The PDK used here is ASAP7 with modified .lib files: the timing, capacitance and power values were changed, while the .lef, .gds and wire RC files are unchanged. All results below are for the modified .lib, and differ from what the original PDK gives.

File: src/rtl/freq_duty_meas.sv
// Gated frequency / duty-cycle meter with signal-loss timeout; results and irq appear 1 cycle after the closing edge.
// No backpressure: irq and timeout are single-cycle pulses and cnt_* hold until the next gate closes or the signal is lost.
module freq_duty_meas #(
   parameter int unsigned CNT_WIDTH = 32,
   parameter int unsigned TIMEOUT   = 200_000_000
) (
   input  logic                 clk_100M,
   input  logic                 rst_n,
   input  logic                 meas_rst,
   input  logic                 sig,
   input  logic [CNT_WIDTH-1:0] gate_len,
   output logic [CNT_WIDTH-1:0] cnt_s,
   output logic [CNT_WIDTH-1:0] cnt_x,
   output logic [CNT_WIDTH-1:0] cnt_h,
   output logic                 irq,
   output logic                 timeout,
   output logic                 valid
);

   typedef enum logic {ARM = 1'b0, GATE = 1'b1} state_t;

   localparam logic [CNT_WIDTH-1:0] IDLE_LAST = CNT_WIDTH'(TIMEOUT - 1);
   localparam logic [CNT_WIDTH-1:0] ONE       = CNT_WIDTH'(1);

   state_t               state_q, state_d;
   logic                 sig_prev_q, sig_prev_d;
   logic [CNT_WIDTH-1:0] idle_q, idle_d;
   logic [CNT_WIDTH-1:0] run_s_q, run_s_d;
   logic [CNT_WIDTH-1:0] run_x_q, run_x_d;
   logic [CNT_WIDTH-1:0] run_h_q, run_h_d;
   logic [CNT_WIDTH-1:0] gl_q, gl_d;
   logic [CNT_WIDTH-1:0] cnt_s_q, cnt_s_d;
   logic [CNT_WIDTH-1:0] cnt_x_q, cnt_x_d;
   logic [CNT_WIDTH-1:0] cnt_h_q, cnt_h_d;
   logic                 irq_q, irq_d;
   logic                 timeout_q, timeout_d;
   logic                 valid_q, valid_d;

   logic                 sig_rise;
   logic                 idle_exp;
   logic                 gate_close;
   logic [CNT_WIDTH-1:0] gl_new;

   always_comb begin
      sig_rise   = sig & ~sig_prev_q;
      // an edge landing on the expiry cycle keeps the measurement alive
      idle_exp   = (idle_q == IDLE_LAST) & ~sig_rise;
      gate_close = (state_q == GATE) & sig_rise & (run_s_q >= gl_q);
      gl_new     = (gate_len == '0) ? ONE : gate_len;

      state_d    = state_q;
      sig_prev_d = sig;
      idle_d     = sig_rise ? '0 : idle_q + ONE;
      run_s_d    = run_s_q;
      run_x_d    = run_x_q;
      run_h_d    = run_h_q;
      gl_d       = gl_q;
      cnt_s_d    = cnt_s_q;
      cnt_x_d    = cnt_x_q;
      cnt_h_d    = cnt_h_q;
      valid_d    = valid_q;
      irq_d      = 1'b0;
      timeout_d  = 1'b0;

      if (meas_rst) begin
         state_d = ARM;
         run_s_d = '0;
         run_x_d = '0;
         run_h_d = '0;
         idle_d  = '0;
      end else if (sig_rise && ((state_q == ARM) || gate_close)) begin
         if (gate_close) begin
            cnt_s_d = run_s_q;
            cnt_x_d = run_x_q + ONE;
            cnt_h_d = run_h_q;
            irq_d   = 1'b1;
            valid_d = 1'b1;
         end
         // the closing edge is also the opening edge of the next gate
         state_d = GATE;
         run_s_d = ONE;
         run_x_d = '0;
         run_h_d = ONE;
         gl_d    = gl_new;
      end else if (idle_exp) begin
         state_d   = ARM;
         run_s_d   = '0;
         run_x_d   = '0;
         run_h_d   = '0;
         idle_d    = '0;
         cnt_s_d   = '0;
         cnt_x_d   = '0;
         cnt_h_d   = '0;
         valid_d   = 1'b0;
         timeout_d = 1'b1;
      end else if (state_q == GATE) begin
         run_s_d = run_s_q + ONE;
         run_x_d = run_x_q + {{(CNT_WIDTH-1){1'b0}}, sig_rise};
         run_h_d = run_h_q + {{(CNT_WIDTH-1){1'b0}}, sig};
      end
   end

   always_ff @(posedge clk_100M or negedge rst_n) begin
      if (!rst_n) begin
         state_q    <= ARM;
         sig_prev_q <= 1'b0;
         idle_q     <= '0;
         run_s_q    <= '0;
         run_x_q    <= '0;
         run_h_q    <= '0;
         gl_q       <= '0;
         cnt_s_q    <= '0;
         cnt_x_q    <= '0;
         cnt_h_q    <= '0;
         irq_q      <= 1'b0;
         timeout_q  <= 1'b0;
         valid_q    <= 1'b0;
      end else begin
         state_q    <= state_d;
         sig_prev_q <= sig_prev_d;
         idle_q     <= idle_d;
         run_s_q    <= run_s_d;
         run_x_q    <= run_x_d;
         run_h_q    <= run_h_d;
         gl_q       <= gl_d;
         cnt_s_q    <= cnt_s_d;
         cnt_x_q    <= cnt_x_d;
         cnt_h_q    <= cnt_h_d;
         irq_q      <= irq_d;
         timeout_q  <= timeout_d;
         valid_q    <= valid_d;
      end
   end

   assign cnt_s   = cnt_s_q;
   assign cnt_x   = cnt_x_q;
   assign cnt_h   = cnt_h_q;
   assign irq     = irq_q;
   assign timeout = timeout_q;
   assign valid   = valid_q;

endmodule

File: config.mk
export PLATFORM = asap7
export DESIGN_NAME = freq_duty_meas
export DESIGN_NICKNAME = d
export VERILOG_FILES = /design/src/rtl/freq_duty_meas.sv
export SDC_FILE = /design/constraint.sdc
export NUM_CORES = 1
export LEC_CHECK = 0
export BUFFER_PORTS_ARGS = -buffer_cell BUFx2_ASAP7_75t_R
export CAP_MARGIN = 20
export CELL_PAD_IN_SITES_DETAIL_PLACEMENT = 1
export CELL_PAD_IN_SITES_GLOBAL_PLACEMENT = 1
export CORE_MARGIN = 1.5
export CORE_UTILIZATION = 46
export CORNER = TC
export CTS_BUF_LIST = BUFx4_ASAP7_75t_R BUFx8_ASAP7_75t_R
export CTS_CLUSTER_SIZE = 16
export DETAILED_ROUTE_END_ITERATION = 8
export PLACE_DENSITY_LB_ADDON = 0.3
export SYNTH_ARGS = -nofsm -noshare
export SYNTH_HDL_FRONTEND = slang
export SYNTH_SLANG_ARGS = --single-unit
export TC_NLDM_LIB_FILES = /design/modified/asap7sc7p5t_AO_RVT_TT_nldm_211120.lib /design/modified/asap7sc7p5t_INVBUF_RVT_TT_nldm_220122.lib /design/modified/asap7sc7p5t_OA_RVT_TT_nldm_211120.lib /design/modified/asap7sc7p5t_SIMPLE_RVT_TT_nldm_211120.lib /design/modified/asap7sc7p5t_SEQ_RVT_TT_nldm_220123.lib
File: constraint.sdc
# times in ps, capacitances in fF
create_clock -name clk_100M -period 590 [get_ports clk_100M]
set_input_delay 29.5 -clock clk_100M [delete_from_list [all_inputs] [get_ports clk_100M]]
set_output_delay 29.5 -clock clk_100M [all_outputs]
set_load 0.5 [all_outputs]
File: asap7_excerpts/config.mk
# From asap7/config.mk (excerpt)
# A value set with ?= is a default, which the design's own settings replace.
export DONT_USE_CELLS          = *x1p*_ASAP7* *xp*_ASAP7*
export DONT_USE_CELLS          += SDF* ICG*
export IO_PLACER_H             ?= M4
export IO_PLACER_V             ?= M5
export PLACE_DENSITY ?= 0.60
export MIN_ROUTING_LAYER       ?= M2
export MIN_CLK_ROUTING_LAYER   ?= M4
export MAX_ROUTING_LAYER       ?= M7
File: asap7_excerpts/tech.lef
# From asap7/lef/asap7_tech_1x_201209.lef (excerpt)
LAYER M1
  TYPE ROUTING ;
  DIRECTION VERTICAL ;
  PITCH 0.036 ;
  WIDTH 0.018 ;
END M1
LAYER M2
  TYPE ROUTING ;
  DIRECTION HORIZONTAL ;
  WIDTH 0.018 ;
  PITCH 0.045 0.036 ;
END M2
LAYER M3
  TYPE ROUTING ;
  DIRECTION VERTICAL ;
  PITCH 0.036 ;
  WIDTH 0.018 ;
END M3
LAYER M4
  TYPE ROUTING ;
  DIRECTION HORIZONTAL ;
  PITCH 0.048 ;
  WIDTH 0.024 ;
END M4
LAYER M5
  TYPE ROUTING ;
  DIRECTION VERTICAL ;
  PITCH 0.048 ;
  WIDTH 0.024 ;
END M5
LAYER M6
  TYPE ROUTING ;
  DIRECTION HORIZONTAL ;
  PITCH 0.064 ;
  WIDTH 0.032 ;
END M6
LAYER M7
  TYPE ROUTING ;
  DIRECTION VERTICAL ;
  PITCH 0.064 ;
  WIDTH 0.032 ;
  TYPE ROUTING ;
  DIRECTION VERTICAL ;
END M7
# From asap7/lef/asap7sc7p5t_28_R_1x_220121a.lef (excerpt)
SITE asap7sc7p5t
  CLASS CORE ;
  SIZE 0.054 BY 0.270 ;
END asap7sc7p5t
File: asap7_excerpts/setRC.tcl
# From asap7/setRC.tcl (excerpt)
# Resistance in kohm and capacitance in fF, per um of wire. Final timing uses extracted values instead.
set_layer_rc -layer M2 -resistance 4.62311E-02 -capacitance 1.84542E-01
set_layer_rc -layer M3 -resistance 3.63251E-02 -capacitance 1.53955E-01
set_layer_rc -layer M4 -resistance 2.03083E-02 -capacitance 1.89434E-01
set_layer_rc -layer M5 -resistance 1.93005E-02 -capacitance 1.71593E-01
set_layer_rc -layer M6 -resistance 1.18619E-02 -capacitance 1.76146E-01
set_layer_rc -layer M7 -resistance 1.25311E-02 -capacitance 1.47030E-01
set_wire_rc -signal -resistance 3.23151E-02 -capacitance 1.73323E-01
set_wire_rc -clock -resistance 5.13971E-02 -capacitance 1.44549E-01
File: asap7_excerpts/modified/cells.lib
/* modified .lib (not the original values) */
/* An excerpt, not the whole library; the values are the modified ones that the flow read. It holds,
   for a selection of cell families, the type with the most instances after synthesis (run 1). It
   also covers part of the worst setup path after synthesis (run 1). Some of that path's arcs have
   their delay table, with only the index points near the path's slews and loads. Where several
   tables fit an arc's edges, the slowest sets its delay; tables that set no delay on this path are
   left out. Further tables are examples, with their first few index points only. All files have the
   units and conditions of the first. Everything else is left out. */
/* /design/modified/asap7sc7p5t_AO_RVT_TT_nldm_211120.lib (modified) */
library (asap7sc7p5t_AO_RVT_TT_nldm_211120) {
  delay_model : table_lookup;
  capacitive_load_unit (1,ff);
  leakage_power_unit : "1pW";
  time_unit : "1ps";
  voltage_unit : "1V";
  nom_voltage : 0.7;
  lu_table_template (delay_template_7x7_x1) {
    variable_1 : input_net_transition;
    variable_2 : total_output_net_capacitance;
  }
  cell (AO21x1_ASAP7_75t_R) {
    area : 0.08748;
    leakage_power () {
      value : 95.8531;
    }
    pin (Y) {
      direction : output;
      function : "(A1 * A2) + (B)";
      timing () {
        related_pin : "A1";
        timing_sense : positive_unate;
        timing_type : combinational;
        cell_rise (delay_template_7x7_x1) {
          index_1 ("5, 10, 20");
          index_2 ("0.72, 1.44");
          values ( \
            "20.8673, 24.9631", \
            "22.2539, 26.3476", \
            "24.8009, 28.8989" \
          );
        }
      }
    }
    pin (A1) {
      direction : input;
      capacitance : 0.795116;
      rise_capacitance : 0.795116;
      fall_capacitance : 0.782895;
    }
    pin (A2) {
      direction : input;
      capacitance : 0.815129;
      rise_capacitance : 0.815129;
      fall_capacitance : 0.814542;
    }
    pin (B) {
      direction : input;
      capacitance : 0.816154;
      rise_capacitance : 0.807249;
      fall_capacitance : 0.816154;
    }
  }
}
/* /design/modified/asap7sc7p5t_INVBUF_RVT_TT_nldm_220122.lib (modified) */
library (asap7sc7p5t_INVBUF_RVT_TT_nldm_211120) {
  lu_table_template (delay_template_7x7_x1) {
    variable_1 : input_net_transition;
    variable_2 : total_output_net_capacitance;
  }
  cell (BUFx2_ASAP7_75t_R) {
    area : 0.0729;
    leakage_power () {
      value : 148.704;
    }
    pin (Y) {
      direction : output;
      function : "A";
    }
    pin (A) {
      direction : input;
      capacitance : 0.780047;
      rise_capacitance : 0.780047;
      fall_capacitance : 0.779976;
    }
  }
  cell (BUFx6f_ASAP7_75t_R) {
    area : 0.1458;
    pin (Y) {
      direction : output;
      function : "A";
      timing () {
        related_pin : "A";
        timing_sense : positive_unate;
        timing_type : combinational;
        cell_fall (delay_template_7x7_x1) {
          index_1 ("20, 40, 80");
          index_2 ("2.88, 5.76, 11.52, 23.04");
          values ( \
            "27.8511, 30.7574, 35.6932, 44.4774", \
            "35.7285, 38.779, 43.8863, 52.7426", \
            "46.6078, 49.9284, 55.2489, 64.3345" \
          );
        }
      }
    }
    pin (A) {
      direction : input;
      capacitance : 1.75619;
      rise_capacitance : 1.75447;
      fall_capacitance : 1.75619;
    }
  }
  cell (INVx1_ASAP7_75t_R) {
    area : 0.04374;
    leakage_power () {
      value : 54.2283;
    }
    pin (Y) {
      direction : output;
      function : "!A";
      timing () {
        related_pin : "A";
        timing_sense : negative_unate;
        timing_type : combinational;
        cell_rise (delay_template_7x7_x1) {
          index_1 ("5, 10, 20");
          index_2 ("0.72, 1.44, 2.88");
          values ( \
            "6.49272, 9.25077, 14.641", \
            "8.1774, 10.9189, 16.2741", \
            "10.8976, 14.3525, 19.8947" \
          );
        }
      }
    }
    pin (A) {
      direction : input;
      capacitance : 0.657124;
      rise_capacitance : 0.657124;
      fall_capacitance : 0.656826;
    }
  }
}
/* /design/modified/asap7sc7p5t_OA_RVT_TT_nldm_211120.lib (modified) */
library (asap7sc7p5t_OA_RVT_TT_nldm_211120) {
  lu_table_template (delay_template_7x7_x1) {
    variable_1 : input_net_transition;
    variable_2 : total_output_net_capacitance;
  }
  power_lut_template (power_template_7x7_x1) {
    variable_1 : input_transition_time;
    variable_2 : total_output_net_capacitance;
  }
  cell (OAI21x1_ASAP7_75t_R) {
    area : 0.11664;
    leakage_power () {
      value : 120.473;
    }
    pin (Y) {
      direction : output;
      function : "(!A1 * !A2) + (!B)";
      timing () {
        related_pin : "A1";
        timing_sense : negative_unate;
        timing_type : combinational;
        cell_rise (delay_template_7x7_x1) {
          index_1 ("5, 10, 20");
          index_2 ("0.72, 1.44, 2.88");
          values ( \
            "14.2576, 18.1903, 25.9953", \
            "16.3511, 20.3233, 28.1775", \
            "20.6934, 24.8717, 32.7533" \
          );
        }
      }
      internal_power () {
        related_pin : "B";
        when : "(!A1 * A2)";
        rise_power (power_template_7x7_x1) {
          index_1 ("5, 10, 20");
          index_2 ("0.72, 1.44");
          values ( \
            "0.476022, 0.481135", \
            "0.462157, 0.471416", \
            "0.456131, 0.458837" \
          );
        }
      }
    }
    pin (A1) {
      direction : input;
      capacitance : 1.54624;
      rise_capacitance : 1.54624;
      fall_capacitance : 1.5249;
    }
    pin (A2) {
      direction : input;
      capacitance : 1.32397;
      rise_capacitance : 1.32397;
      fall_capacitance : 1.32387;
    }
    pin (B) {
      direction : input;
      capacitance : 1.73846;
      rise_capacitance : 1.73548;
      fall_capacitance : 1.73846;
    }
  }
}
/* /design/modified/asap7sc7p5t_SIMPLE_RVT_TT_nldm_211120.lib (modified) */
library (asap7sc7p5t_SIMPLE_RVT_TT_nldm_211120) {
  lu_table_template (delay_template_7x7_x1) {
    variable_1 : input_net_transition;
    variable_2 : total_output_net_capacitance;
  }
  power_lut_template (power_template_7x7_x1) {
    variable_1 : input_transition_time;
    variable_2 : total_output_net_capacitance;
  }
  cell (AND3x1_ASAP7_75t_R) {
    area : 0.08748;
    leakage_power () {
      value : 58.4408;
    }
    pin (Y) {
      direction : output;
      function : "(A * B * C)";
    }
    pin (A) {
      direction : input;
      capacitance : 0.701808;
      rise_capacitance : 0.701031;
      fall_capacitance : 0.701808;
    }
    pin (B) {
      direction : input;
      capacitance : 0.658088;
      rise_capacitance : 0.658088;
      fall_capacitance : 0.64391;
    }
    pin (C) {
      direction : input;
      capacitance : 0.657225;
      rise_capacitance : 0.657225;
      fall_capacitance : 0.64174;
    }
  }
  cell (AND3x2_ASAP7_75t_R) {
    area : 0.10206;
    pin (Y) {
      direction : output;
      function : "(A * B * C)";
      timing () {
        related_pin : "C";
        timing_sense : positive_unate;
        timing_type : combinational;
        cell_rise (delay_template_7x7_x1) {
          index_1 ("5, 10, 20");
          index_2 ("1.44, 2.88");
          values ( \
            "45.2718, 51.9661", \
            "46.8568, 53.5835", \
            "49.6528, 56.366" \
          );
        }
      }
    }
    pin (A) {
      direction : input;
      capacitance : 0.702645;
      rise_capacitance : 0.701108;
      fall_capacitance : 0.702645;
    }
    pin (B) {
      direction : input;
      capacitance : 0.655458;
      rise_capacitance : 0.655458;
      fall_capacitance : 0.641849;
    }
    pin (C) {
      direction : input;
      capacitance : 0.695096;
      rise_capacitance : 0.695096;
      fall_capacitance : 0.680521;
    }
  }
  cell (MAJx2_ASAP7_75t_R) {
    area : 0.13122;
    leakage_power () {
      value : 116.018;
    }
    pin (Y) {
      direction : output;
      function : "(A * B) + (A * C) + (B * C)";
      timing () {
        related_pin : "A";
        timing_sense : positive_unate;
        timing_type : combinational;
        cell_rise (delay_template_7x7_x1) {
          index_1 ("5, 10, 20");
          index_2 ("1.44, 2.88, 5.76");
          values ( \
            "20.062, 23.6219, 29.6664", \
            "21.4276, 24.9805, 31.0247", \
            "24.4222, 27.9612, 34.0047" \
          );
        }
      }
    }
    pin (A) {
      direction : input;
      capacitance : 0.645427;
      rise_capacitance : 0.645034;
      fall_capacitance : 0.645427;
    }
    pin (B) {
      direction : input;
      capacitance : 1.21793;
      rise_capacitance : 1.20827;
      fall_capacitance : 1.21793;
    }
    pin (C) {
      direction : input;
      capacitance : 1.03573;
      rise_capacitance : 1.03573;
      fall_capacitance : 1.03483;
    }
  }
  cell (NAND2x1_ASAP7_75t_R) {
    area : 0.08748;
    leakage_power () {
      value : 67.5143;
    }
    pin (Y) {
      direction : output;
      function : "(!A) + (!B)";
      timing () {
        related_pin : "A";
        timing_sense : negative_unate;
        timing_type : combinational;
        cell_rise (delay_template_7x7_x1) {
          index_1 ("5, 10, 20");
          index_2 ("0.72, 1.44");
          values ( \
            "12.0374, 15.4759", \
            "14.0273, 17.5786", \
            "18.2708, 21.7552" \
          );
        }
      }
    }
    pin (A) {
      direction : input;
      capacitance : 1.27734;
      rise_capacitance : 1.27734;
      fall_capacitance : 1.23062;
    }
    pin (B) {
      direction : input;
      capacitance : 1.27753;
      rise_capacitance : 1.27561;
      fall_capacitance : 1.27753;
    }
  }
  cell (NOR2x1_ASAP7_75t_R) {
    area : 0.08748;
    leakage_power () {
      value : 90.2691;
    }
    pin (Y) {
      direction : output;
      function : "(!A * !B)";
      timing () {
        related_pin : "A";
        timing_sense : negative_unate;
        timing_type : combinational;
        cell_rise (delay_template_7x7_x1) {
          index_1 ("5, 10");
          index_2 ("0.72, 1.44, 2.88");
          values ( \
            "10.3507, 13.4797, 19.6439", \
            "12.0276, 15.1813, 21.3775" \
          );
        }
      }
    }
    pin (A) {
      direction : input;
      capacitance : 1.20163;
      rise_capacitance : 1.15649;
      fall_capacitance : 1.20163;
    }
    pin (B) {
      direction : input;
      capacitance : 1.22062;
      rise_capacitance : 1.22062;
      fall_capacitance : 1.21765;
    }
  }
  cell (OR3x1_ASAP7_75t_R) {
    area : 0.08748;
    leakage_power () {
      value : 99.7744;
    }
    pin (Y) {
      direction : output;
      function : "(A) + (B) + (C)";
      timing () {
        related_pin : "C";
        timing_sense : positive_unate;
        timing_type : combinational;
        cell_fall (delay_template_7x7_x1) {
          index_1 ("20, 40");
          index_2 ("1.44, 2.88");
          values ( \
            "41.7052, 48.8159", \
            "46.1731, 53.333" \
          );
        }
      }
      internal_power () {
        related_pin : "C";
        rise_power (power_template_7x7_x1) {
          index_1 ("5, 10, 20");
          index_2 ("0.72, 1.44");
          values ( \
            "0.0821086, 0.085544", \
            "0.0790813, 0.0824528", \
            "0.0759302, 0.0785665" \
          );
        }
      }
    }
    pin (A) {
      direction : input;
      capacitance : 0.857688;
      rise_capacitance : 0.857688;
      fall_capacitance : 0.854647;
    }
    pin (B) {
      direction : input;
      capacitance : 0.80194;
      rise_capacitance : 0.785527;
      fall_capacitance : 0.80194;
    }
    pin (C) {
      direction : input;
      capacitance : 0.802355;
      rise_capacitance : 0.784411;
      fall_capacitance : 0.802355;
    }
  }
  cell (TIEHIx1_ASAP7_75t_R) {
    area : 0.04374;
    leakage_power () {
      value : 0.815455;
    }
    pin (H) {
      direction : output;
      function : "1";
    }
  }
  cell (XOR2x2_ASAP7_75t_R) {
    area : 0.16038;
    leakage_power () {
      value : 229.723;
    }
    pin (Y) {
      direction : output;
      function : "(A * !B) + (!A * B)";
      timing () {
        related_pin : "B";
        timing_sense : negative_unate;
        timing_type : combinational;
        when : "A";
        cell_rise (delay_template_7x7_x1) {
          index_1 ("20, 40, 80");
          index_2 ("1.44, 2.88");
          values ( \
            "34.7202, 38.2071", \
            "40.1264, 43.6739", \
            "47.8415, 51.3264" \
          );
        }
      }
    }
    pin (A) {
      direction : input;
      capacitance : 0.930045;
      rise_capacitance : 0.847538;
      fall_capacitance : 0.930045;
    }
    pin (B) {
      direction : input;
      capacitance : 0.981751;
      rise_capacitance : 0.981751;
      fall_capacitance : 0.97398;
    }
  }
}
/* /design/modified/asap7sc7p5t_SEQ_RVT_TT_nldm_220123.lib (modified) */
library (asap7sc7p5t_SEQ_RVT_TT_nldm_220123) {
  lu_table_template (delay_template_7x7) {
    variable_1 : input_net_transition;
    variable_2 : total_output_net_capacitance;
  }
  power_lut_template (passive_power_template_7x1) {
    variable_1 : input_transition_time;
  }
  cell (DFFASRHQNx1_ASAP7_75t_R) {
    area : 0.37908;
    leakage_power () {
      value : 196.217;
    }
    pin (QN) {
      direction : output;
      function : "IQN";
      timing () {
        related_pin : "CLK";
        timing_sense : non_unate;
        timing_type : rising_edge;
        cell_fall (delay_template_7x7) {
          index_1 ("5, 10, 20");
          index_2 ("2.88, 5.76, 11.52");
          values ( \
            "65.8718, 79.0324, 100.215", \
            "67.5665, 80.727, 101.914", \
            "70.8601, 84.0229, 105.212" \
          );
        }
      }
    }
    pin (CLK) {
      direction : input;
      capacitance : 0.638801;
      rise_capacitance : 0.638801;
      fall_capacitance : 0.636312;
      internal_power () {
        when : "(!D * !RESETN * !SETN * !QN)";
        rise_power (passive_power_template_7x1) {
          index_1 ("5, 10");
          values ( \
            "0.224292, 0.221851" \
          );
        }
      }
    }
    pin (D) {
      direction : input;
      capacitance : 0.775117;
      rise_capacitance : 0.775117;
      fall_capacitance : 0.771082;
    }
    pin (RESETN) {
      direction : input;
      capacitance : 1.02091;
      rise_capacitance : 1.02091;
      fall_capacitance : 1.01751;
    }
    pin (SETN) {
      direction : input;
      capacitance : 1.48964;
      rise_capacitance : 1.48659;
      fall_capacitance : 1.48964;
    }
    ff (IQN,IQNN) {
      clear : "!SETN";
      clocked_on : "CLK";
      next_state : "!D";
      preset : "!RESETN";
    }
  }
}
Results with the modified .lib:
# Cells and area after synthesis (run 1), for the excerpt's cell types
synth_cell_usage:
  columns: ["cell_type", "n", "area_um2"]
  rows:
  - ["DFFASRHQNx1", 261, 98.940]
  - ["INVx1", 159, 6.955]
  - ["OR3x1", 143, 12.510]
  - ["AO21x1", 119, 10.410]
  - ["OAI21x1", 108, 12.597]
  - ["BUFx2", 91, 6.634]
  - ["AND3x1", 79, 6.911]
  - ["XOR2x2", 63, 10.104]
  - ["NOR2x1", 47, 4.112]
  - ["NAND2x1", 45, 3.937]
  - ["MAJx2", 7, 0.919]
  - ["BUFx6f", 3, 0.437]
  - ["AND3x2", 2, 0.204]
  - ["TIEHIx1", 1, 0.044]
  - ["other types (28)", 321, 38.418]
  - ["total", 1449, 213.130]

# Cell delays on the worst setup path before layout (run 1)
# No wires, ideal clock.
synth_launch:
  path_kind: "register to register"
  launch_clk_at_ps: 0.0
synth_arcs:
  columns: ["cell_type", "pins", "edges", "input_transition_ps", "fanout", "output_load_fF", "arc_delay_ps"]
  rows:
  - ["DFFASRHQNx1", "CLK -> QN", "rise -> fall", 0.0, 6, 6.45, 79.9]
  - ["OR5x1", "D -> Y", "fall -> fall", 59.5, 7, 5.96, 94.4]
  - ["OR5x1", "D -> Y", "fall -> fall", 62.3, 1, 1.76, 72.8]
  - ["BUFx6f", "A -> Y", "fall -> fall", 29.3, 10, 10.36, 38.5]
  - ["OR3x2", "B -> Y", "fall -> fall", 22.1, 5, 4.48, 55.4]
  - ["OR4x1", "D -> Y", "fall -> fall", 30.4, 5, 4.90, 71.7]
  - ["OR3x2", "C -> Y", "fall -> fall", 50.8, 5, 4.88, 63.0]
  - ["OR3x1", "C -> Y", "fall -> fall", 32.2, 2, 1.63, 45.4]
  - ["XOR2x2", "B -> Y", "fall -> rise", 22.7, 1, 0.70, 33.6]
  - ["AND3x2", "C -> Y", "rise -> rise", 8.9, 1, 0.78, 43.4]
synth_capture:
  t_arrival_ps: 598.0
  required_ps: 562.3
  slack_ps: -35.8

Results with the modified .lib:
==> flow_metrics.env, run 1 <==
export IMPL_ys_warn_count=1
export IMPL_routed_via_density=7.38
export IMPL_clock_latency_ps=130
export IMPL_seq_area_frac_synth_pct=46.4
export IMPL_synthFlopType="DFFASRHQNx1"
export IMPL_drv_cap=0
export IMPL_syn2layout_area_growth_pct=21.2
export IMPL_clkTransAtPathRegs_ps=26
export IMPL_slew_violations=0
export IMPL_row_count=79
export IMPL_tightest_slew_ps=320
export IMPL_synth_top_area_share_pct=46.4
export IMPL_pwr_share_clk_pct=48.0
export IMPL_cp_start_kind="register"
export IMPL_via_count=16100
export IMPL_synth_area_leader_cell="DFFASRHQNx1"
export IMPL_setup_viol=0
export IMPL_crit_path_end_kind="register"
export IMPL_place_gp_congestion=0.578
export IMPL_final_cell_mix="261 x DFFASRHQNx1, 261 x TIEHIx1, 234 x BUFx2, 168 x INVx1, 143 x OR3x1"
export IMPL_clock_path_buffers=3
export IMPL_cts_root_buf="BUFx8"
export IMPL_routed_wl_um=5290
export IMPL_dp_hpwl_um=3610
export IMPL_peakVddDrop_uv=2610
export IMPL_power_frac_seq_pct=35.9
export IMPL_grt_pass1_wl_um=8260
export IMPL_switching_share_pct=36.9
export IMPL_wl_m3_um=2710
export IMPL_dr_pass1_iters=5
export IMPL_hold_violations=0
export IMPL_ant_nets=0
export IMPL_pwr_share_comb_pct=16.1
export IMPL_critical_path_required_ps=695
export IMPL_r2r_slack_ps=0.2
export IMPL_powerDensity_nw_per_um2=3730
export IMPL_synth_cell_types=42
export IMPL_max_slew_margin_rel_pct=0.0317
export IMPL_timing_hold_ws_ps=7.15
export IMPL_power_switching_uw=355
export IMPL_synthArstFlopShare_pct=100
export IMPL_grt_max_degree=112
export IMPL_drt_iter0_markers=433
export IMPL_core_area_um2=458
export IMPL_cts_tree="done"
export IMPL_hp_class="in -> reg"
export IMPL_syn_area_um2=213
export IMPL_wl_m2_um=1970
export IMPL_clock_sinks=261
export IMPL_syn_inst=1449
export IMPL_fin_skew_ps=11.9
export IMPL_finalNonFillerCells=2175
export IMPL_place_area_um2=243
export IMPL_timing_final_crit_share_pct=100
export IMPL_drive_above_1_share_pct=29.7
export IMPL_cts_made_buffers=28
export IMPL_track_usage_pct=10.2
export IMPL_multi_input_area_um2=99.5
export IMPL_grt_overflow_total=0
export IMPL_die_area_um2=601
export IMPL_numPortBuffers=134
export IMPL_drcViolationCount=0
export IMPL_internal_power_uw=608
export IMPL_arrival_ps=695
export IMPL_critPathKind="reg -> reg"
export IMPL_rsz0062_at_grt="true"
export IMPL_htree_levels=1
export IMPL_diodes=0
export IMPL_die_x_um=24.5
export IMPL_wl_m4_um=455
export IMPL_seqCellArea_um2=98.9
export IMPL_crit_family="compound AO/OA/AOI/OAI gates"
export IMPL_critical_path_cell_chain="XOR2x2 -> AO211x2 -> OA22x2 -> OA222x2 -> OR2x2 -> AND4x2 -> BUFx4 -> OA21x2 -> AO21x1"
export IMPL_postLayoutCellArea_um2=258
export IMPL_worst_path_buf_inv=1
export IMPL_slowest_stage="BUFx4"
export IMPL_timing_fmax_mhz=1700
export IMPL_status="completed"
export IMPL_p_leak_nw=195
export IMPL_avgSynthCellArea_um2=0.147
export IMPL_die_h_um=24.5
export IMPL_wire_per_inst_um=2.43
export IMPL_cp_slowest_stage_delay_ps=107
export IMPL_fill_cells=3215
export IMPL_yosys_top_cells_area="DFFASRHQNx1 46%, OAI21x1 5.9%, OR3x1 5.9%"
export IMPL_grt_pass1_vias=15200
export IMPL_yosys_register_bits=261
export IMPL_ios=135
export IMPL_period_needed_ps=590
export IMPL_critPathMaxFanout=39
export IMPL_dp_cells=2014
export IMPL_nets=2033
export IMPL_start_util_pct=46.5
-- path summary, 6_finish.rpt --
| path | endpoint | cells after the start | start |
|---|---|---|---|
| worst max-delay path | cnt_x[20] | 9 | run_s_q[26] |
| worst min-delay path | gl_q[0] | 7 | gate_len[0] |
| worst max register to register | cnt_x[20] | 9 | run_s_q[26] |
| worst min register to register | gl_q[1] | 1 | gl_q[1] |
| max in group asynchronous | idle_q[5] | 5 | rst_n |
| min in group asynchronous | irq | 5 | rst_n |
-- power by group through the flow --
stage	clock network [mW]	registers, mW	logic [mW]
after floorplan	0	0.359	0.0841
after global placement	0	0.356	0.134
after detailed placement	0	0.356	0.136
after CTS	0.466	0.346	0.150
after global routing	0.485	0.347	0.162
final	0.462	0.346	0.155
-- tightest hold or removal path: stages --
cell	delay (ps)
BUFx2	20
BUFx2	24
BUFx2	23
INVx1	12
NAND2x1	13
AOI211x1	17
AOI21x1	14
-- registers in the layout, indices dropped and copies added, names as in the netlist, 32 cells and up --
signal / count
cnt_s: 32
cnt_h: 32
run_x_q: 32
gl_q: 32
run_h_q: 32
cnt_x: 32
run_s_q: 32
idle_q: 32
-- through the flow --
step / power (mW) / worst slack, ps / TNS, ps / utilization (%)
after floorplan: 0.443 / -32.5 / -37.7 / -
after global placement: 0.490 / 9.70 / 0 / 53.0
after detailed placement: 0.492 / 4.80 / 0 / 53.0
after CTS: 0.962 / 0.337 / 0 / 56.1
after global routing: 0.993 / -5.15 / -50.8 / 56.3
final: 0.963 / 0.237 / 0 / 56.3
-- area by class of cell --
type | instances | share of cell area [%]
clock buffers | 29 | 1.96
clock inverters | 21 | 0.542
inverters | 159 | 2.70
multi-input cells | 926 | 38.5
flip-flops and latches | 261 | 38.3
well taps | 158 | 1.78
tie cells | 261 | 4.42
repair buffers | 360 | 11.7
-- cells in the mapped netlist, types with 5 or more instances --
cell	instances
OR4x1	39
OAI21x1	108
XOR2x2	63
BUFx3	7
AOI21x1	37
OA211x2	5
AND3x1	79
AND2x2	18
BUFx2	91
AND4x1	44
OR2x2	30
AOI211x1	34
AO22x1	5
NAND2x1	45
AO21x1	119
DFFASRHQNx1	261
NOR2x1	47
MAJx2	7
INVx1	159
OR5x1	13
XNOR2x2	24
OR3x1	143
OA21x2	32
AOI22x1	7
-- per-layer routing --
metal / up-vias / global-route usage, % / share of wire, %
M2: 9184 / 24.4 / 37
M1: 5826 / - / -
M7: - / 0 / 0
M6: 0 / 0 / 0
M4: 147 / 1.75 / 8.6
M5: 0 / 2.20 / 3.0
M3: 894 / 21.4 / 51
-- cell families after synthesis --
logic type | share of synthesized area (%)
simple gates | 20.5
xor+xnor | 6.55
buf+inv | 6.92
fa+ha+maj | 0.431
compound gates | 19.1
flops | 46.4
other cells | 0.0205
-- what timing repair did --
action	4_1_cts	5_1_grt
hold buffers	102	3
hold endpoints to repair	101	3
endpoints found under the setup margin	13	114
cloned	0	1
pin swaps	0	8
setup buffers	0	8
No activity file was read; power rests on OpenSTA's default activity.
==> run 2: changes to the inputs <==
Settings changed: CORE_MARGIN 1.5 to 2.
Results with the modified .lib:
==> flow_metrics.env, run 2 (synthesis results as in run 1) <==
export IMPL_cp_start_kind="register"
export IMPL_syn2layout_area_growth_pct=20.5
export IMPL_hp_class="in -> async"
export IMPL_crit_path_end_kind="register"
export IMPL_timing_hold_ws_ps=2.38
export IMPL_peakVddDrop_uv=2900
export IMPL_die_x_um=25.5
export IMPL_dr_pass1_iters=4
export IMPL_max_slew_margin_rel_pct=14.7
export IMPL_critical_path_cell_chain="XOR2x2 -> AO211x2 -> OA22x2 -> OA222x2 -> OR2x2 -> AND4x2 -> BUFx6f -> AO21x2 -> BUFx24 -> AND4x1"
export IMPL_ant_nets=0
export IMPL_status="completed"
export IMPL_die_area_um2=652
export IMPL_dp_hpwl_um=3610
export IMPL_cts_root_buf="BUFx8"
export IMPL_clkTransAtPathRegs_ps=27
export IMPL_grt_pass1_vias=14900
export IMPL_setup_viol=0
export IMPL_dp_cells=2008
export IMPL_drive_above_1_share_pct=29.2
export IMPL_clock_path_buffers=3
export IMPL_critical_path_required_ps=692
export IMPL_via_count=15800
export IMPL_core_area_um2=457
export IMPL_endpoint="run_h_q[25]"
export IMPL_timing_rr_start="run_s_q[26]"
export IMPL_routed_via_density=7.34
export IMPL_p_leak_nw=193
export IMPL_critPathMaxFanout=62
export IMPL_nets=2017
export IMPL_drcViolationCount=0
export IMPL_r2r_cells=10
export IMPL_grt_overflow_total=0
export IMPL_finalNonFillerCells=2156
export IMPL_r2r_slack_ps=1
export IMPL_arrival_ps=691
export IMPL_clock_latency_ps=127
export IMPL_slew_violations=0
export IMPL_cp_slowest_stage_delay_ps=81
export IMPL_htree_levels=1
export IMPL_die_h_um=25.5
export IMPL_grt_pass1_wl_um=8160
export IMPL_critPathKind="reg -> reg"
export IMPL_track_usage_pct=9.46
export IMPL_start_util_pct=46.6
export IMPL_reg2reg_to="run_h_q[25]"
export IMPL_cp_startpoint="run_s_q[26]"
export IMPL_place_gp_congestion=0.576
export IMPL_slowest_stage="DFFASRHQNx1"
export IMPL_routed_wl_um=5310
export IMPL_powerDensity_nw_per_um2=3670
export IMPL_fin_skew_ps=10.9
export IMPL_cts_made_buffers=27
export IMPL_row_count=79
export IMPL_period_needed_ps=589
export IMPL_numPortBuffers=134
export IMPL_diodes=0
export IMPL_tightest_slew_ps=273
export IMPL_wire_per_inst_um=2.46
export IMPL_final_cell_mix="261 x DFFASRHQNx1, 261 x TIEHIx1, 233 x BUFx2, 164 x INVx1, 143 x OR3x1"
export IMPL_cts_tree="done"
export IMPL_grt_max_degree=98
export IMPL_drv_cap=0
export IMPL_ios=135
export IMPL_drt_iter0_markers=393
export IMPL_clock_sinks=261
export IMPL_hold_violations=0
export IMPL_timing_final_crit_share_pct=99.8
export IMPL_timing_fmax_mhz=1700
-- run 2: cell types whose count changed in the layout (fill, tap and decap cells not counted), moves of 2 or more --
cell | previous run | this run
BUFx3 | 95 | 87
BUFx6f | 25 | 17
INVx1 | 168 | 164
BUFx24 | 1 | 3
BUFx8 | 31 | 29
-- run 2: layout make-up --
class                      count  area (um2)
inverter                     159        6.98
clock inverter                19        1.39
multi-input combinational    926        99.5
fill                        3202         201
tie                          261        11.4
timing repair buffer         345        29.3
tap                          158        4.61
clock buffer                  27        4.72
sequential                   261        98.9
-- run 2: timing repair --
action,in CTS,in global routing
setup endpoints to repair,0,139
setup buffers,0,1
hold buffers,101,0
endpoints found under the hold margin,91,0
-- run 2: how the worst min path moves through the flow --
stage                       endpoint  cells past startpoint   startpoint  slack [ps]
after floorplan             cnt_h[0]                      0        rst_n           9
after global placement    sig_prev_q                      1          sig          56
after detailed placement  sig_prev_q                      1          sig          56
after CTS                    gl_q[0]                      7  gate_len[0]         0.3
after global routing      sig_prev_q                      4          sig           2
final                      cnt_s[17]                      4        rst_n           2
-- run 2: worst max-delay path, delay by kind of cell, from the launching register on --
kind                      cells  cell delay (ps)
AOI/OAI and AO/OA             4              164
xor gates and xnor gates      1               41
buffers and inverters         2               87
DFF                           1               81
and+or+nand+nor               3              166
-- run 2: metal layers --
layer  routed length, um  GRT usage (%)  vias up
M1                     -              -     5791
M2                  1960           22.3     8989
M3                  2670           19.6      897
M4                   486           2.05      155
M5                   190           2.24        0
M6                     0              0        0
M7                     0              0        -
-- run 2: stage by stage --
stage | setup slack (ps) | power, mW | cell area (um2) | TNS [ps] | util (%)
after floorplan | -32.5 | 0.443 | 225 | -37.7 | -
after detailed placement | 16.4 | 0.487 | 243 | 0 | 53.1
final | 1.25 | 0.943 | 257 | 0 | 56.2
after global routing | -2.35 | 0.973 | 257 | -2.35 | 56.2
after CTS | 5.28 | 0.942 | 257 | 0 | 56.1
after global placement | 26.0 | 0.486 | 243 | 0 | 53.1
-- run 2: report_power, final --
group,internal (mW),leakage (nW),switching [mW]
clock,0.210,8.16,0.237
combinational,0.0557,154,0.0948
sequential,0.325,30.5,0.0207
total,0.591,193,0.353
==> run 3: changes to the inputs <==
Settings changed: CORE_ASPECT_RATIO set to 1.75, CORE_UTILIZATION 46 to 45.
Results with the modified .lib:
==> flow_metrics.env, run 3 (synthesis results as in run 1) <==
export IMPL_peakVddDrop_uv=3270
export IMPL_r2r_slack_ps=-39
export IMPL_diodes=0
export IMPL_cts_made_buffers=25
export IMPL_critical_path_required_ps=686
export IMPL_grt_overflow_total=0
export IMPL_drv_cap=0
export IMPL_slew_violations=0
export IMPL_power_switching_uw=352
export IMPL_drcViolationCount=0
export IMPL_powerDensity_nw_per_um2=3600
export IMPL_row_count=106
export IMPL_drive_above_1_share_pct=29.8
export IMPL_die_x_um=20.5
export IMPL_timing_final_ws_setup_ps=-38.7
export IMPL_timing_final_crit_share_pct=107
export IMPL_tightest_slew_ps=268
export IMPL_crit_path_end_kind="register"
export IMPL_wire_per_inst_um=2.33
export IMPL_pwr_share_comb_pct=16.7
export IMPL_arrival_ps=725
export IMPL_fin_skew_ps=12.9
export IMPL_grt_pass1_vias=15100
export IMPL_die_h_um=32.8
export IMPL_finalNonFillerCells=2222
export IMPL_p_leak_nw=194
export IMPL_power_frac_seq_pct=37.1
export IMPL_critPathKind="reg -> reg"
export IMPL_postLayoutCoreUtil_pct=55.3
export IMPL_numPortBuffers=134
export IMPL_dp_cells=2075
export IMPL_core_area_um2=468
export IMPL_postLayoutCellArea_um2=259
export IMPL_max_slew_margin_rel_pct=16.2
export IMPL_clock_path_buffers=3
export IMPL_period_needed_ps=629
export IMPL_wl_m3_um=2840
export IMPL_fill_cells=3291
export IMPL_clock_sinks=261
export IMPL_pwr_share_clk_pct=46.1
export IMPL_dp_hpwl_um=3710
export IMPL_cp_start_kind="register"
export IMPL_start_util_pct=45.5
export IMPL_critPathMaxFanout=54
export IMPL_violations="setup timing"
export IMPL_slowest_stage="AND4x2"
export IMPL_track_usage_pct=9.15
export IMPL_routed_via_density=7.06
export IMPL_final_cell_mix="261 x DFFASRHQNx1, 261 x TIEHIx1, 234 x BUFx2, 163 x INVx1, 143 x OR3x1"
export IMPL_hold_violations=0
export IMPL_place_gp_congestion=0.588
export IMPL_ant_nets=0
export IMPL_cts_tree="done"
export IMPL_wl_m4_um=427
export IMPL_dr_pass1_iters=4
export IMPL_clkTransAtPathRegs_ps=28
export IMPL_switching_share_pct=37.8
export IMPL_die_area_um2=671
export IMPL_internal_power_uw=579
export IMPL_drt_iter0_markers=380
export IMPL_crit_family="compound AO/OA/AOI/OAI gates"
export IMPL_ios=135
export IMPL_place_area_um2=246
export IMPL_htree_levels=1
export IMPL_grt_max_degree=67
export IMPL_cts_root_buf="BUFx8"
export IMPL_timing_fmax_mhz=1590
export IMPL_worst_path_buf_inv=1
export IMPL_clock_latency_ps=127
export IMPL_setup_viol=39
export IMPL_syn2layout_area_growth_pct=21.4
export IMPL_grt_pass1_wl_um=8140
export IMPL_nets=2029
export IMPL_critical_path_cell_chain="XNOR2x2 -> OA211x2 -> OA211x2 -> OAI21x1 -> AO21x1 -> AND4x2 -> NOR2x1 -> BUFx24 -> OAI21x1"
export IMPL_timing_hold_ws_ps=4.26
export IMPL_routed_wl_um=5180
export IMPL_hp_class="in -> async"
export IMPL_rsz0062_at_grt="true"
export IMPL_wl_m2_um=1810
export IMPL_cp_slowest_stage_delay_ps=81
export IMPL_via_count=15700
export IMPL_status="finished, violations left"
==> run 3: area by class of cell <==
class                      count  area (um2)  share of cell area [%]
timing repair buffer         359        30.3                    11.7
tap                          212        6.18                    2.39
inverter                     159        6.98                    2.70
clock buffer                  25        4.37                    1.69
clock inverter                19        1.15                   0.445
sequential                   261        98.9                    38.2
multi-input combinational    926        99.5                    38.4
tie                          261        11.4                    4.41
==> run 3: worst reg2reg max path, delay by kind of cell, from the launching register on <==
| kind | cells | stage delay, ps |
|---|---|---|
| compound gates | 5 | 305 |
| xor+xnor | 1 | 37 |
| buf+inv | 1 | 63 |
| flops | 1 | 66 |
| simple gates | 2 | 129 |
==> run 3: worst paths after layout <==
| kind | startpoint | end | depth (start not counted) |
|---|---|---|---|
| max | run_s_q[6] | cnt_h[24] | 9 |
| min | rst_n | run_s_q[12] | 4 |
| max reg2reg | run_s_q[6] | cnt_h[24] | 9 |
| min reg2reg | valid | valid | 1 |
| max in group asynchronous | rst_n | idle_q[3] | 4 |
| min in group clk_100M | meas_rst | run_s_q[0] | 4 |
==> run 3: power groups by stage <==
stage          Combinational (mW)  Sequential [mW]  Clock, mW
3_3_place_gp                0.138            0.355          0
2_1_floorplan              0.0841            0.359          0
6_report                    0.156            0.345      0.429
5_1_grt                     0.163            0.346      0.448
3_5_place_dp                0.139            0.356          0
4_1_cts                     0.154            0.345      0.432
==> run 3: through the flow <==
stage / setup TNS, ps / worst slack (ps) / total power, mW
2_1_floorplan: -37.7 / -32.5 / 0.443
3_3_place_gp: 0 / 14.8 / 0.493
3_5_place_dp: 0 / 10.1 / 0.495
4_1_cts: 0 / 1.77 / 0.931
5_1_grt: -1.61 / -1.61 / 0.957
6_report: -951 / -38.7 / 0.930
==> run 3: per-layer routing <==
layer  share of wire [%]  track usage (%)
M7                     0                0
M6                     0                0
M2                    35             19.9
M3                    55             20.8
M5                   2.1             1.51
M4                   8.2             1.81
==> run 3: timing repair <==
item / 4_1_cts / 5_1_grt
hold buffers: 102 / 0
endpoints found under the setup margin: 0 / 113
setup buffers: 0 / 1
endpoints found under the hold margin: 74 / 0
